### src/rtl/tdm_demux4_if.sv
// Serial-link and word-output bundle for the 4-channel TDM receiver.
// The link side drives din/din_valid/frame_sync; the receiver drives the rest.
interface tdm_demux4_if #(
  parameter int WORD_W = 8
);
  logic              din;
  logic              din_valid;
  logic              frame_sync;
  logic [WORD_W-1:0] ch0;
  logic [WORD_W-1:0] ch1;
  logic [WORD_W-1:0] ch2;
  logic [WORD_W-1:0] ch3;
  logic              word_valid;
  logic              sync_err;
  logic              locked;
  logic [1:0]        slot;

  modport master (
    output din, din_valid, frame_sync,
    input  ch0, ch1, ch2, ch3, word_valid, sync_err, locked, slot
  );

  modport slave (
    input  din, din_valid, frame_sync,
    output ch0, ch1, ch2, ch3, word_valid, sync_err, locked, slot
  );
endinterface

### src/rtl/tdm_demux4.sv
// 4-channel TDM demultiplexer: assembles MSB-first words per slot, with frame-sync hunt/lock.
//   state  | meaning
//   HUNT   | discarding bits until a frame_sync marks slot 0
//   LOCKED | aligned; each valid bit goes to the shift register of the current slot
module tdm_demux4 #(
  parameter int WORD_W = 8
) (
  input  logic         clk,
  input  logic         reset,
  tdm_demux4_if.slave  bus
);
  localparam int CW = $clog2(WORD_W);

  typedef enum logic {HUNT, LOCKED} state_e;

  state_e            state_q, state_d;
  logic [WORD_W-1:0] sh_q [4];
  logic [WORD_W-1:0] sh_d [4];
  logic [WORD_W-1:0] ch_q [4];
  logic [WORD_W-1:0] ch_d [4];
  logic [CW-1:0]     bit_cnt_q, bit_cnt_d;
  logic [1:0]        slot_q, slot_d;
  logic              word_valid_q, word_valid_d;
  logic              sync_err_q, sync_err_d;
  logic [WORD_W-1:0] shifted;

  always_comb begin
    state_d      = state_q;
    sh_d         = sh_q;
    ch_d         = ch_q;
    bit_cnt_d    = bit_cnt_q;
    slot_d       = slot_q;
    word_valid_d = 1'b0;
    sync_err_d   = 1'b0;
    shifted      = {sh_q[slot_q][WORD_W-2:0], bus.din};
    if (bus.din_valid) begin
      case (state_q)
        HUNT: begin
          if (bus.frame_sync) begin
            sh_d[0]   = {sh_q[0][WORD_W-2:0], bus.din};
            bit_cnt_d = '0;
            slot_d    = 2'd1;
            state_d   = LOCKED;
          end
        end
        LOCKED: begin
          if (bus.frame_sync && slot_q != 2'd0) begin
            // Early sync restarts the frame on this bit; the partial word is lost.
            sync_err_d = 1'b1;
            for (int k = 0; k < 4; k++) sh_d[k] = '0;
            sh_d[0]   = {{(WORD_W-1){1'b0}}, bus.din};
            bit_cnt_d = '0;
            slot_d    = 2'd1;
          end else if (!bus.frame_sync && slot_q == 2'd0) begin
            sync_err_d = 1'b1;
            for (int k = 0; k < 4; k++) sh_d[k] = '0;
            bit_cnt_d = '0;
            state_d   = HUNT;
          end else begin
            sh_d[slot_q] = shifted;
            slot_d       = slot_q + 2'd1;
            if (slot_q == 2'd3) begin
              if (bit_cnt_q == CW'(WORD_W-1)) begin
                ch_d[0]      = sh_q[0];
                ch_d[1]      = sh_q[1];
                ch_d[2]      = sh_q[2];
                ch_d[3]      = shifted;
                word_valid_d = 1'b1;
                bit_cnt_d    = '0;
              end else begin
                bit_cnt_d = bit_cnt_q + 1'b1;
              end
            end
          end
        end
        default: state_d = HUNT;
      endcase
    end
  end

  always_ff @(posedge clk) begin
    if (reset) begin
      state_q      <= HUNT;
      sh_q         <= '{default: '0};
      ch_q         <= '{default: '0};
      bit_cnt_q    <= '0;
      slot_q       <= 2'd0;
      word_valid_q <= 1'b0;
      sync_err_q   <= 1'b0;
    end else begin
      state_q      <= state_d;
      sh_q         <= sh_d;
      ch_q         <= ch_d;
      bit_cnt_q    <= bit_cnt_d;
      slot_q       <= slot_d;
      word_valid_q <= word_valid_d;
      sync_err_q   <= sync_err_d;
    end
  end

  assign bus.ch0        = ch_q[0];
  assign bus.ch1        = ch_q[1];
  assign bus.ch2        = ch_q[2];
  assign bus.ch3        = ch_q[3];
  assign bus.word_valid = word_valid_q;
  assign bus.sync_err   = sync_err_q;
  assign bus.locked     = (state_q == LOCKED);
  assign bus.slot       = slot_q;
endmodule

### src/flat_wrapper.sv
// flat-port wrapper written by rule: the top's interface ports become plain ports
module tdm_demux4_flat 
#(
  parameter int WORD_W = 8
)
  (clk, reset, bus_din, bus_din_valid, bus_frame_sync, bus_ch0, bus_ch1, bus_ch2, bus_ch3, bus_word_valid, bus_sync_err, bus_locked, bus_slot);
  tdm_demux4_if #(.WORD_W(WORD_W)) bus_i ();
  input  logic clk;
  input  logic reset;
  input wire logic [$bits(bus_i.din)-1:0] bus_din;
  input wire logic [$bits(bus_i.din_valid)-1:0] bus_din_valid;
  input wire logic [$bits(bus_i.frame_sync)-1:0] bus_frame_sync;
  output wire logic [$bits(bus_i.ch0)-1:0] bus_ch0;
  output wire logic [$bits(bus_i.ch1)-1:0] bus_ch1;
  output wire logic [$bits(bus_i.ch2)-1:0] bus_ch2;
  output wire logic [$bits(bus_i.ch3)-1:0] bus_ch3;
  output wire logic [$bits(bus_i.word_valid)-1:0] bus_word_valid;
  output wire logic [$bits(bus_i.sync_err)-1:0] bus_sync_err;
  output wire logic [$bits(bus_i.locked)-1:0] bus_locked;
  output wire logic [$bits(bus_i.slot)-1:0] bus_slot;
  assign bus_i.din = bus_din;
  assign bus_i.din_valid = bus_din_valid;
  assign bus_i.frame_sync = bus_frame_sync;
  assign bus_ch0 = bus_i.ch0;
  assign bus_ch1 = bus_i.ch1;
  assign bus_ch2 = bus_i.ch2;
  assign bus_ch3 = bus_i.ch3;
  assign bus_word_valid = bus_i.word_valid;
  assign bus_sync_err = bus_i.sync_err;
  assign bus_locked = bus_i.locked;
  assign bus_slot = bus_i.slot;
  tdm_demux4 #(.WORD_W(WORD_W)) u_core (.clk(clk), .reset(reset), .bus(bus_i));
endmodule
### config.mk
export PLATFORM = asap7
export DESIGN_NAME = tdm_demux4_flat
export DESIGN_NICKNAME = d
export VERILOG_FILES = /design/src/rtl/tdm_demux4_if.sv /design/src/rtl/tdm_demux4.sv /design/src/flat_wrapper.sv
export SDC_FILE = /design/constraint.sdc
export NUM_CORES = 1
export LEC_CHECK = 0
export BUFFER_PORTS_ARGS = -buffer_cell BUFx4_ASAP7_75t_R
export CAP_MARGIN = 20
export CORE_MARGIN = 2
export CORE_UTILIZATION = 55
export CORNER = BC
export CTS_CLUSTER_SIZE = 16
export DETAILED_ROUTE_END_ITERATION = 10
export GPL_ROUTABILITY_DRIVEN = 0
export PLACE_DENSITY = 0.77
export SLEW_MARGIN = 20
export SYNTH_ARGS = -nofsm -noshare
export SYNTH_HDL_FRONTEND = slang
export SYNTH_SLANG_ARGS = --single-unit
export TNS_END_PERCENT = 5
### constraint.sdc
# times in ps, capacitances in fF
create_clock -name clk -period 290 [get_ports clk]
set_input_delay 29 -clock clk [delete_from_list [all_inputs] [get_ports clk]]
set_output_delay 29 -clock clk [all_outputs]
set_load 2 [all_outputs]
==> impl_metrics.py, run 1 <==
metrics = {
    "run_status": {
        "status": "complete, no violations",
    },
    "routing": {
        "drt_wl_total_um": 853,
        "drtPass1Iterations": 4,
        "drt-vias-per-instance": 6.819,
        "drtAntennaViolNets": 0,
        "drt_iter0_markers": 113,
        "wl_per_cell_um": 1.800,
        "dr_total_vias": 3232,
        "drc": 0,
    },
    "pwr": {
        "ir_worst_vdd_v": 0.002999,
        "p_clk_frac": 0.357,
        "p_int_uw": 470.6,
        "p_sw_uw": 165.6,
        "power.density_nw_per_um2": 11810,
        "power_uw": 636.2,
        "sequentialPowerShare": 0.582,
        "leakage_uw": 0.03607,
        "p_comb_frac": 0.061,
        "netSwitchingFraction": 0.2602,
    },
    "cts": {
        "clk_root_buffer_cell": "BUFx2",
        "postCtsSetupRepairBufs": 0,
        "htreeDepth": 3,
        "numCtsBuffers": 9,
        "insertion_delay_ps": 47,
        "tritoncts": "built",
        "clock-sinks": 71,
        "path_clk_slew_ps": 27,
        "clock_path_buffers": 2,
    },
    "finish": {
        "final_common_cell": "DFFHQNx1",
        "final_cell_mix": "DFFHQNx1, INVx1, NAND2x1, OA211x2, BUFx4",
        "n_antenna_cell": 0,
        "post-route-util": 0.6317,
        "design_area_um2": 53.86,
        "nNetsFinal": 406,
        "area_delta_synth_final_pct": 11.64,
        "drive_above_1_share": 0.3522,
    },
    "sta": {
        "relSlewSlack": 0.7683,
        "grt_setup_unrepaired": "no",
        "skew_ps": 4.751,
        "tns_ps": 0,
        "maxSlewViolCount": 0,
        "final_hold_viol_count": 0,
        "worst_pin_slew_ps": 74.13,
        "fin_crit_sh": 0.7545,
        "setup_viol": 0,
        "fmax_mhz": 4570,
        "finalCriticalPeriod_ps": 218.8,
    },
    "worst_setup_path": {
        "cp_max_fo": 28,
        "crit_path_end_kind": "flip-flop",
        "worstPathCellList": "NOR2x2, AND3x1, AND3x4, BUFx6f, NAND2x1, OA211x2",
        "critPathLaunchType": "flip-flop",
        "slowest_delay_ps": 63,
        "cp_slowest_cell": "DFFHQNx1",
        "critical_path.top_delay_family": "simple AND/OR/NAND/NOR gates",
        "worstPathArrival_ps": 258,
        "path_buf_inv": 1,
        "critical_path_class": "reg2reg",
        "crit_required_ps": 329,
    },
    "yosys": {
        "yosysSeqAreaShare": 0.4291,
        "ys_ff_latch": 71,
        "synthTopCellsByArea": "DFFHQNx1, OA211x2, NAND2x1, OAI22x1, INVx1",
        "synth_top_area_share": 0.4291,
        "synth_area_per_cell_um2": 0.1300,
        "synth_cells": 371,
        "synth.net_count": 376,
        "syn_area_um2": 48.25,
        "yosysUniqueCellTypes": 27,
        "yosys.area.top_type": "DFFHQNx1",
        "ys.warnings.count": 1,
    },
    "place": {
        "port_buffers": 41,
        "dp_hpwl_um": 630,
        "placed_cell_area_um2": 52.34,
    },
    "die": {
        "chipWidth_um": 13.37,
        "die_h_um": 13.37,
        "rows": 34,
        "start_util": 0.5658,
        "ios": 42,
        "die-area_um2": 178.6,
        "coreArea_um2": 85.26,
    },
    "global_routing": {
        "grt_max_degree": 32,
        "grt_pass1_vias": 2880,
        "grt_usage": 0.05880,
        "grt_pass1_wl_mm": 1.387,
        "overflow": 0,
    },
    "min_path": {
        "hold_path_class": "in2reg",
    },
    "run": {
        "drv_cap": 0,
    },
}
==> path summary, 6_finish.rpt <==
| check | slack, ps | depth (start not counted) | endpoint | from |
|---|---|---|---|---|
| worst max-delay path | 71 | 6 | u_core.bus.ch1[0] | u_core.bus.locked |
| worst min register to register | 38 | 1 | u_core.sh_q[15] | u_core.sh_q[15] |
| worst max register to register | 71 | 6 | u_core.bus.ch1[0] | u_core.bus.locked |
| worst min-delay path | 10 | 3 | u_core.bus.slot[1] | reset |
==> Yosys cell counts <==
cell type	n
INVx1	57
NAND2x1	51
OA211x2	47
OR2x2	2
BUFx6f	1
AO32x1	4
BUFx12f	2
OAI21x1	1
BUFx2	20
AND3x1	6
XOR2x2	2
INVx2	1
OR4x1	2
BUFx3	4
AND3x4	1
AND2x2	20
DFFHQNx1	71
OAI22x1	22
OR3x1	10
AO21x1	13
NOR2x2	3
AND4x1	1
AOI21x1	11
NOR2x1	14
AO21x2	1
BUFx4f	2
OA21x2	2
==> flip-flops by register name, indices dropped and copies added, names as in the netlist <==
| name | count |
|---|---|
| u_core.bus.ch1 | 8 |
| u_core.bus.word_valid | 1 |
| u_core.bus.ch0 | 8 |
| u_core.bit_cnt_q | 3 |
| u_core.bus.locked | 1 |
| u_core.sh_q | 31 |
| u_core.bus.ch2 | 8 |
| u_core.bus.sync_err | 1 |
| u_core.bus.ch3 | 8 |
| u_core.bus.slot | 2 |
==> kinds of logic after synthesis <==
family / share of synthesized area
AND/OR/NAND/NOR: 0.2064
AO/OA/AOI/OAI: 0.2487
buffers and inverters: 0.1091
flip-flops: 0.4291
XOR/XNOR: 0.006649
==> area by class of cell <==
class                   count  area [µm²]
clock buffers              12       1.123
flip-flops and latches     71       20.70
fillers                   446       31.41
well taps                  68       1.983
repair buffers             48       4.899
multi-input cells         213       22.28
clock inverters             4      0.3208
inverters                  58       2.552
==> worst register-to-register path, stage delays in order (launching register included) <==
cell and delay, ps:
DFFHQNx1 63, NOR2x2 20, AND3x1 21, AND3x4 33, BUFx6f 41, NAND2x1 13, OA211x2 21
==> power by group through the flow <==
stage / Combinational, µW / Clock [µW] / Sequential [µW]
after floorplan: 35.9 / 0 / 384
after global placement: 38.2 / 0 / 385
after detailed placement: 38.4 / 0 / 385
after CTS: 38.8 / 228 / 370
after global routing: 40.6 / 241 / 371
final: 38.7 / 227 / 370
==> metrics by stage <==
| stage | hold slack (ps) | setup slack [ps] | instances |
|---|---|---|---|
| 2_1_floorplan | 35.87 | 103.2 | 371 |
| 3_3_place_gp | 37.25 | 75.43 | 457 |
| 3_5_place_dp | 37.42 | 73.42 | 457 |
| 4_1_cts | 9.420 | 72.36 | 474 |
| 5_1_grt | 7.237 | 63.80 | 474 |
| 6_report | 10.06 | 71.19 | 474 |
==> what timing repair did <==
action,CTS,global route
hold buffers,1,0
resized for setup,0,0
hold endpoints to repair,8,0
==> per-layer routing <==
metal / GRT usage / wire length [µm] / vias up
M1: - / - / 1290
M2: 0.1346 / 347 / 1737
M3: 0.1114 / 414 / 172
M4: 0.02349 / 64 / 33
M5: 0.01748 / 26 / 0
M6: 0 / 0 / 0
M7: 0 / 0 / -
No activity file was read; power rests on OpenSTA's default activity.
==> run 2: changes to the inputs <==
Settings changed: CORE_UTILIZATION 55 to 53, PLACE_DENSITY 0.77 to 0.78.
Clock period 290 ps to 180 ps, I/O delays scaled along.
==> impl_metrics.py, run 2 (synthesized netlist as in run 1, its figures left out) <==
metrics = {
    "routing": {
        "wl_per_cell_um": 1.813,
        "drtAntennaViolNets": 0,
        "dr_total_vias": 3452,
        "drt_iter0_markers": 83,
        "drt_wl_total_um": 941,
        "drtPass1Iterations": 3,
        "drt-vias-per-instance": 6.651,
        "drc": 0,
    },
    "die": {
        "die-area_um2": 183.3,
        "start_util": 0.5561,
        "die_h_um": 13.54,
        "chipWidth_um": 13.54,
        "coreArea_um2": 86.75,
        "ios": 42,
        "rows": 34,
    },
    "min_path": {
        "hold_depth": 4,
        "hold_path_class": "in2reg",
    },
    "sta": {
        "grt_setup_unrepaired": "yes",
        "setup_viol": 3,
        "skew_ps": 4.247,
        "tns_ps": -1.630,
        "timing.hold.ws_ps": 9.016,
        "fmax_mhz": 5531,
        "setup_ws_ps": -0.8121,
        "worst_pin_slew_ps": 66.19,
        "fin_crit_sh": 1.005,
        "finalCriticalPeriod_ps": 180.8,
        "relSlewSlack": 0.7932,
        "maxSlewViolCount": 0,
        "final_hold_viol_count": 0,
    },
    "global_routing": {
        "grt_max_degree": 58,
        "overflow": 0,
        "grt_usage": 0.06306,
        "grt_pass1_vias": 3153,
        "grt_pass1_wl_mm": 1.511,
    },
    "finish": {
        "nNetsFinal": 451,
        "largest_reg_flops": 31,
        "post-route-util": 0.6876,
        "final_cell_mix": "DFFHQNx1, INVx1, NAND2x1, OA211x2, BUFx4",
        "final_common_cell": "DFFHQNx1",
        "fillers": 460,
        "n_antenna_cell": 0,
        "top_register": "u_core.sh_q",
        "area_delta_synth_final_pct": 23.63,
        "drive_above_1_share": 0.4412,
        "stdcell_count": 519,
    },
    "cts": {
        "clk_root_buffer_cell": "BUFx2",
        "clock_path_buffers": 2,
        "numCtsBuffers": 9,
        "path_clk_slew_ps": 28,
        "insertion_delay_ps": 48,
        "clock-sinks": 71,
        "tritoncts": "built",
        "htreeDepth": 3,
    },
    "worst_setup_path": {
        "worstPathArrival_ps": 215,
        "crit_path_end_kind": "flip-flop",
        "critical_path_class": "reg2reg",
        "r2r_slack_ps": -0.8,
        "worstSetupEndpoint": "u_core.sh_q[11]",
        "critPathLaunchType": "flip-flop",
        "r2r_end": "u_core.sh_q[11]",
        "rr_worst_depth": 6,
        "cp_max_fo": 7,
        "crit_start": "u_core.bus.slot[1]",
        "crit_required_ps": 214,
        "regToRegStartpoint": "u_core.bus.slot[1]",
    },
    "place": {
        "post-place-ws_ps": -5.336,
        "placed_cells": 491,
        "port_buffers": 41,
        "dp_hpwl_um": 671.2,
    },
    "run_status": {
        "violations": "setup timing",
        "status": "finished, violations left",
    },
    "pwr": {
        "power.density_nw_per_um2": 17710,
        "leakage_uw": 0.04412,
        "ir_worst_vdd_v": 0.005537,
    },
    "run": {
        "drv_cap": 0,
    },
}
==> run 2: routing by layer <==
| layer | vias to the layer above | GRT usage | wire length [µm] |
|---|---|---|---|
| M7 | - | 0 | 0 |
| M6 | 0 | 0 | 0 |
| M5 | 0 | 0.01946 | 25 |
| M4 | 32 | 0.02315 | 81 |
| M3 | 160 | 0.1270 | 469 |
| M2 | 1878 | 0.1370 | 363 |
| M1 | 1382 | - | - |
==> run 2: cell type report <==
class,count,area [µm²],area share
multi-input combinational,214,23.05,0.3865
sequential,71,20.73,0.3476
inverter,58,2.624,0.04400
clock buffer,12,1.123,0.01882
clock inverter,4,0.3208,0.005378
tap,68,1.983,0.03324
timing repair buffer,92,9.812,0.1645
==> run 2: worst min path at each step <==
stage,startpoint,to,slack [ps]
final,bus_din_valid,u_core.bus.slot[0],9
after detailed placement,u_core.sh_q[15],u_core.sh_q[15],38
after global placement,u_core.sh_q[15],u_core.sh_q[15],38
after global routing,bus_din_valid,u_core.bus.slot[0],8
after floorplan,bus_din,u_core.sh_q[16],32
after CTS,bus_din,u_core.sh_q[16],0.9
==> run 2: where the power goes <==
group	switching (µW)	internal (µW)	leakage [µW]
Clock	227	145	0.00102
Combinational	48.3	39.9	0.0313
Sequential	3.30	593	0.0118
Total	279	778	0.0441
==> run 2: repair_timing <==
item / in CTS / in global routing
gates cloned: 0 / 4
resized for setup: 10 / 22
setup buffers: 1 / 3
setup endpoints to repair: 34 / 64
hold buffers: 3 / 1
hold endpoints to repair: 9 / 2
pin swaps: 2 / 17
==> run 2: worst max-delay path: stages, from the launching register on <==
cell      delay [ps]
DFFHQNx1          45
BUFx3             18
NOR2x2             8
BUFx3             15
NAND2x1            9
OR4x1             52
OAI22x1           18
==> run 2: metrics by stage <==
step                      total power (µW)  cell area [µm²]
after detailed placement             699.2            55.84
after global placement               698.4            55.84
after CTS                             1052            57.94
after global routing                  1082            59.65
after floorplan                      676.1            48.32
final                                 1056            59.65
==> run 3: changes to the inputs <==
Settings changed: CORE_UTILIZATION 53 to 35, PLACE_DENSITY 0.78 to unset, REMOVE_ABC_BUFFERS set to 1.
==> impl_metrics.py, run 3 (synthesized netlist as in run 1, its figures left out) <==
metrics = {
    "place": {
        "placed_cell_area_um2": 56.13,
        "post-place-ws_ps": -7.225,
        "dp_hpwl_um": 666.7,
        "port_buffers": 41,
    },
    "worst_setup_path": {
        "cp_max_fo": 5,
        "crit_required_ps": 226,
        "r2r_slack_ps": -1,
        "regToRegStartpoint": "u_core.bus.slot[0]",
        "r2r_end": "u_core.bit_cnt_q[1]",
        "crit_path_end_kind": "flip-flop",
        "critPathLaunchType": "flip-flop",
        "worstSetupEndpoint": "u_core.bit_cnt_q[1]",
        "rr_worst_depth": 6,
        "worstPathArrival_ps": 227,
        "crit_start": "u_core.bus.slot[0]",
        "critical_path_class": "reg2reg",
    },
    "routing": {
        "dr_total_vias": 3279,
        "drt_iter0_markers": 106,
        "drtPass1Iterations": 4,
        "drt_wl_total_um": 929,
        "wl_m2_um": 397,
        "wl_m4_um": 73,
        "drtAntennaViolNets": 0,
        "wl_per_cell_um": 1.759,
        "drc": 0,
        "drt-vias-per-instance": 6.210,
        "wl_m3_um": 440,
    },
    "finish": {
        "post-route-util": 0.4487,
        "drive_above_1_share": 0.4212,
        "final_cell_mix": "DFFHQNx1, INVx1, BUFx4, NAND2x1, OA211x2",
        "design_area_um2": 59.36,
        "largest_reg_flops": 31,
        "top_register": "u_core.sh_q",
        "final_common_cell": "DFFHQNx1",
        "area_delta_synth_final_pct": 23.03,
        "n_antenna_cell": 0,
        "nNetsFinal": 444,
    },
    "cts": {
        "insertion_delay_ps": 47,
        "clock_path_buffers": 2,
        "tritoncts": "built",
        "htreeDepth": 3,
        "numCtsBuffers": 9,
        "path_clk_slew_ps": 17,
        "clock-sinks": 71,
        "clk_root_buffer_cell": "BUFx4",
    },
    "pwr": {
        "leakage_uw": 0.04311,
        "ir_worst_vdd_v": 0.005505,
        "power.density_nw_per_um2": 18590,
    },
    "sta": {
        "skew_ps": 2.849,
        "fin_crit_sh": 1.008,
        "fmax_mhz": 5511,
        "maxSlewViolCount": 0,
        "grt_setup_unrepaired": "yes",
        "relSlewSlack": 0.7187,
        "setup_ws_ps": -1.470,
        "final_hold_viol_count": 0,
        "worst_pin_slew_ps": 90.00,
        "timing.hold.ws_ps": 3.581,
        "setup_viol": 6,
        "finalCriticalPeriod_ps": 181.5,
    },
    "die": {
        "die-area_um2": 247.7,
        "die_h_um": 15.74,
        "chipWidth_um": 15.74,
        "coreArea_um2": 132.3,
        "start_util": 0.3647,
        "rows": 42,
        "ios": 42,
    },
    "global_routing": {
        "grt_max_degree": 43,
        "grt_pass1_wl_mm": 1.496,
        "grt_usage": 0.04686,
        "grt_pass1_vias": 3067,
        "overflow": 0,
    },
    "min_path": {
        "hold_path_class": "in2reg",
        "hold_path.startpoint": "bus_din",
    },
    "run": {
        "drv_cap": 0,
    },
    "run_status": {
        "status": "finished, violations left",
        "violations": "setup timing",
    },
}
run 3: through the flow:
step           total power (µW)  std cells  setup TNS, ps
3_5_place_dp              699.8        503         -118.6
4_1_cts                    1109        523         -1.660
6_report                   1103        528         -3.514
5_1_grt                    1132        528         -71.74
2_1_floorplan             662.0        342          -5558
3_3_place_gp              699.4        503         -94.89
run 3: where the power goes:
group	total (µW)	switching [µW]	leakage, µW	internal [µW]
logic	85.4	47.8	0.0300	37.6
clock network	420	224	0.00132	196
registers	598	3.01	0.0118	595
total	1100	275	0.0431	828
run 3: routing by layer:
layer  global-route usage  part of all wire  up-vias
M6                      0                 0        0
M3                0.08794              0.47      123
M5               0.009702             0.017        0
M2                 0.1064              0.43     1762
M7                      0                 0        -
M1                      -                 -     1366
M4                0.02469             0.079       28
run 3: worst min-delay path by stage:
stage | slack (ps) | cells past startpoint | end
finish | 4 | 3 | u_core.sh_q[16]
CTS | 2 | 3 | u_core.sh_q[16]
global route | 0.6 | 3 | u_core.sh_q[16]
floorplan | 13 | 1 | u_core.bus.locked
global placement | 37 | 1 | u_core.sh_q[15]
detailed placement | 37 | 1 | u_core.sh_q[15]
run 3: cell type report:
| class | count | area (µm²) |
|---|---|---|
| fill | 680 | 72.91 |
| multi-input combinational | 213 | 22.50 |
| sequential | 71 | 20.73 |
| timing repair buffer | 86 | 9.375 |
| inverter | 58 | 2.595 |
| tap | 84 | 2.449 |
| clock buffer | 12 | 1.385 |
| clock inverter | 4 | 0.3208 |
run 3: critical path, cell delays in order (launching register included):
cell	delay (ps)
DFFHQNx2	54
BUFx3	20
AND2x2	18
AO32x1	24
OR3x1	24
AO21x1	17
AO32x1	23
run 3: timing repair:
| item | in CTS | in global routing |
|---|---|---|
| endpoints found under the hold margin | 9 | 0 |
| endpoints found under the setup margin | 18 | 50 |
| setup buffers | 0 | 4 |
| gates cloned | 0 | 1 |
| resized for setup | 5 | 10 |
| hold buffers | 4 | 0 |
| pin swaps | 1 | 3 |
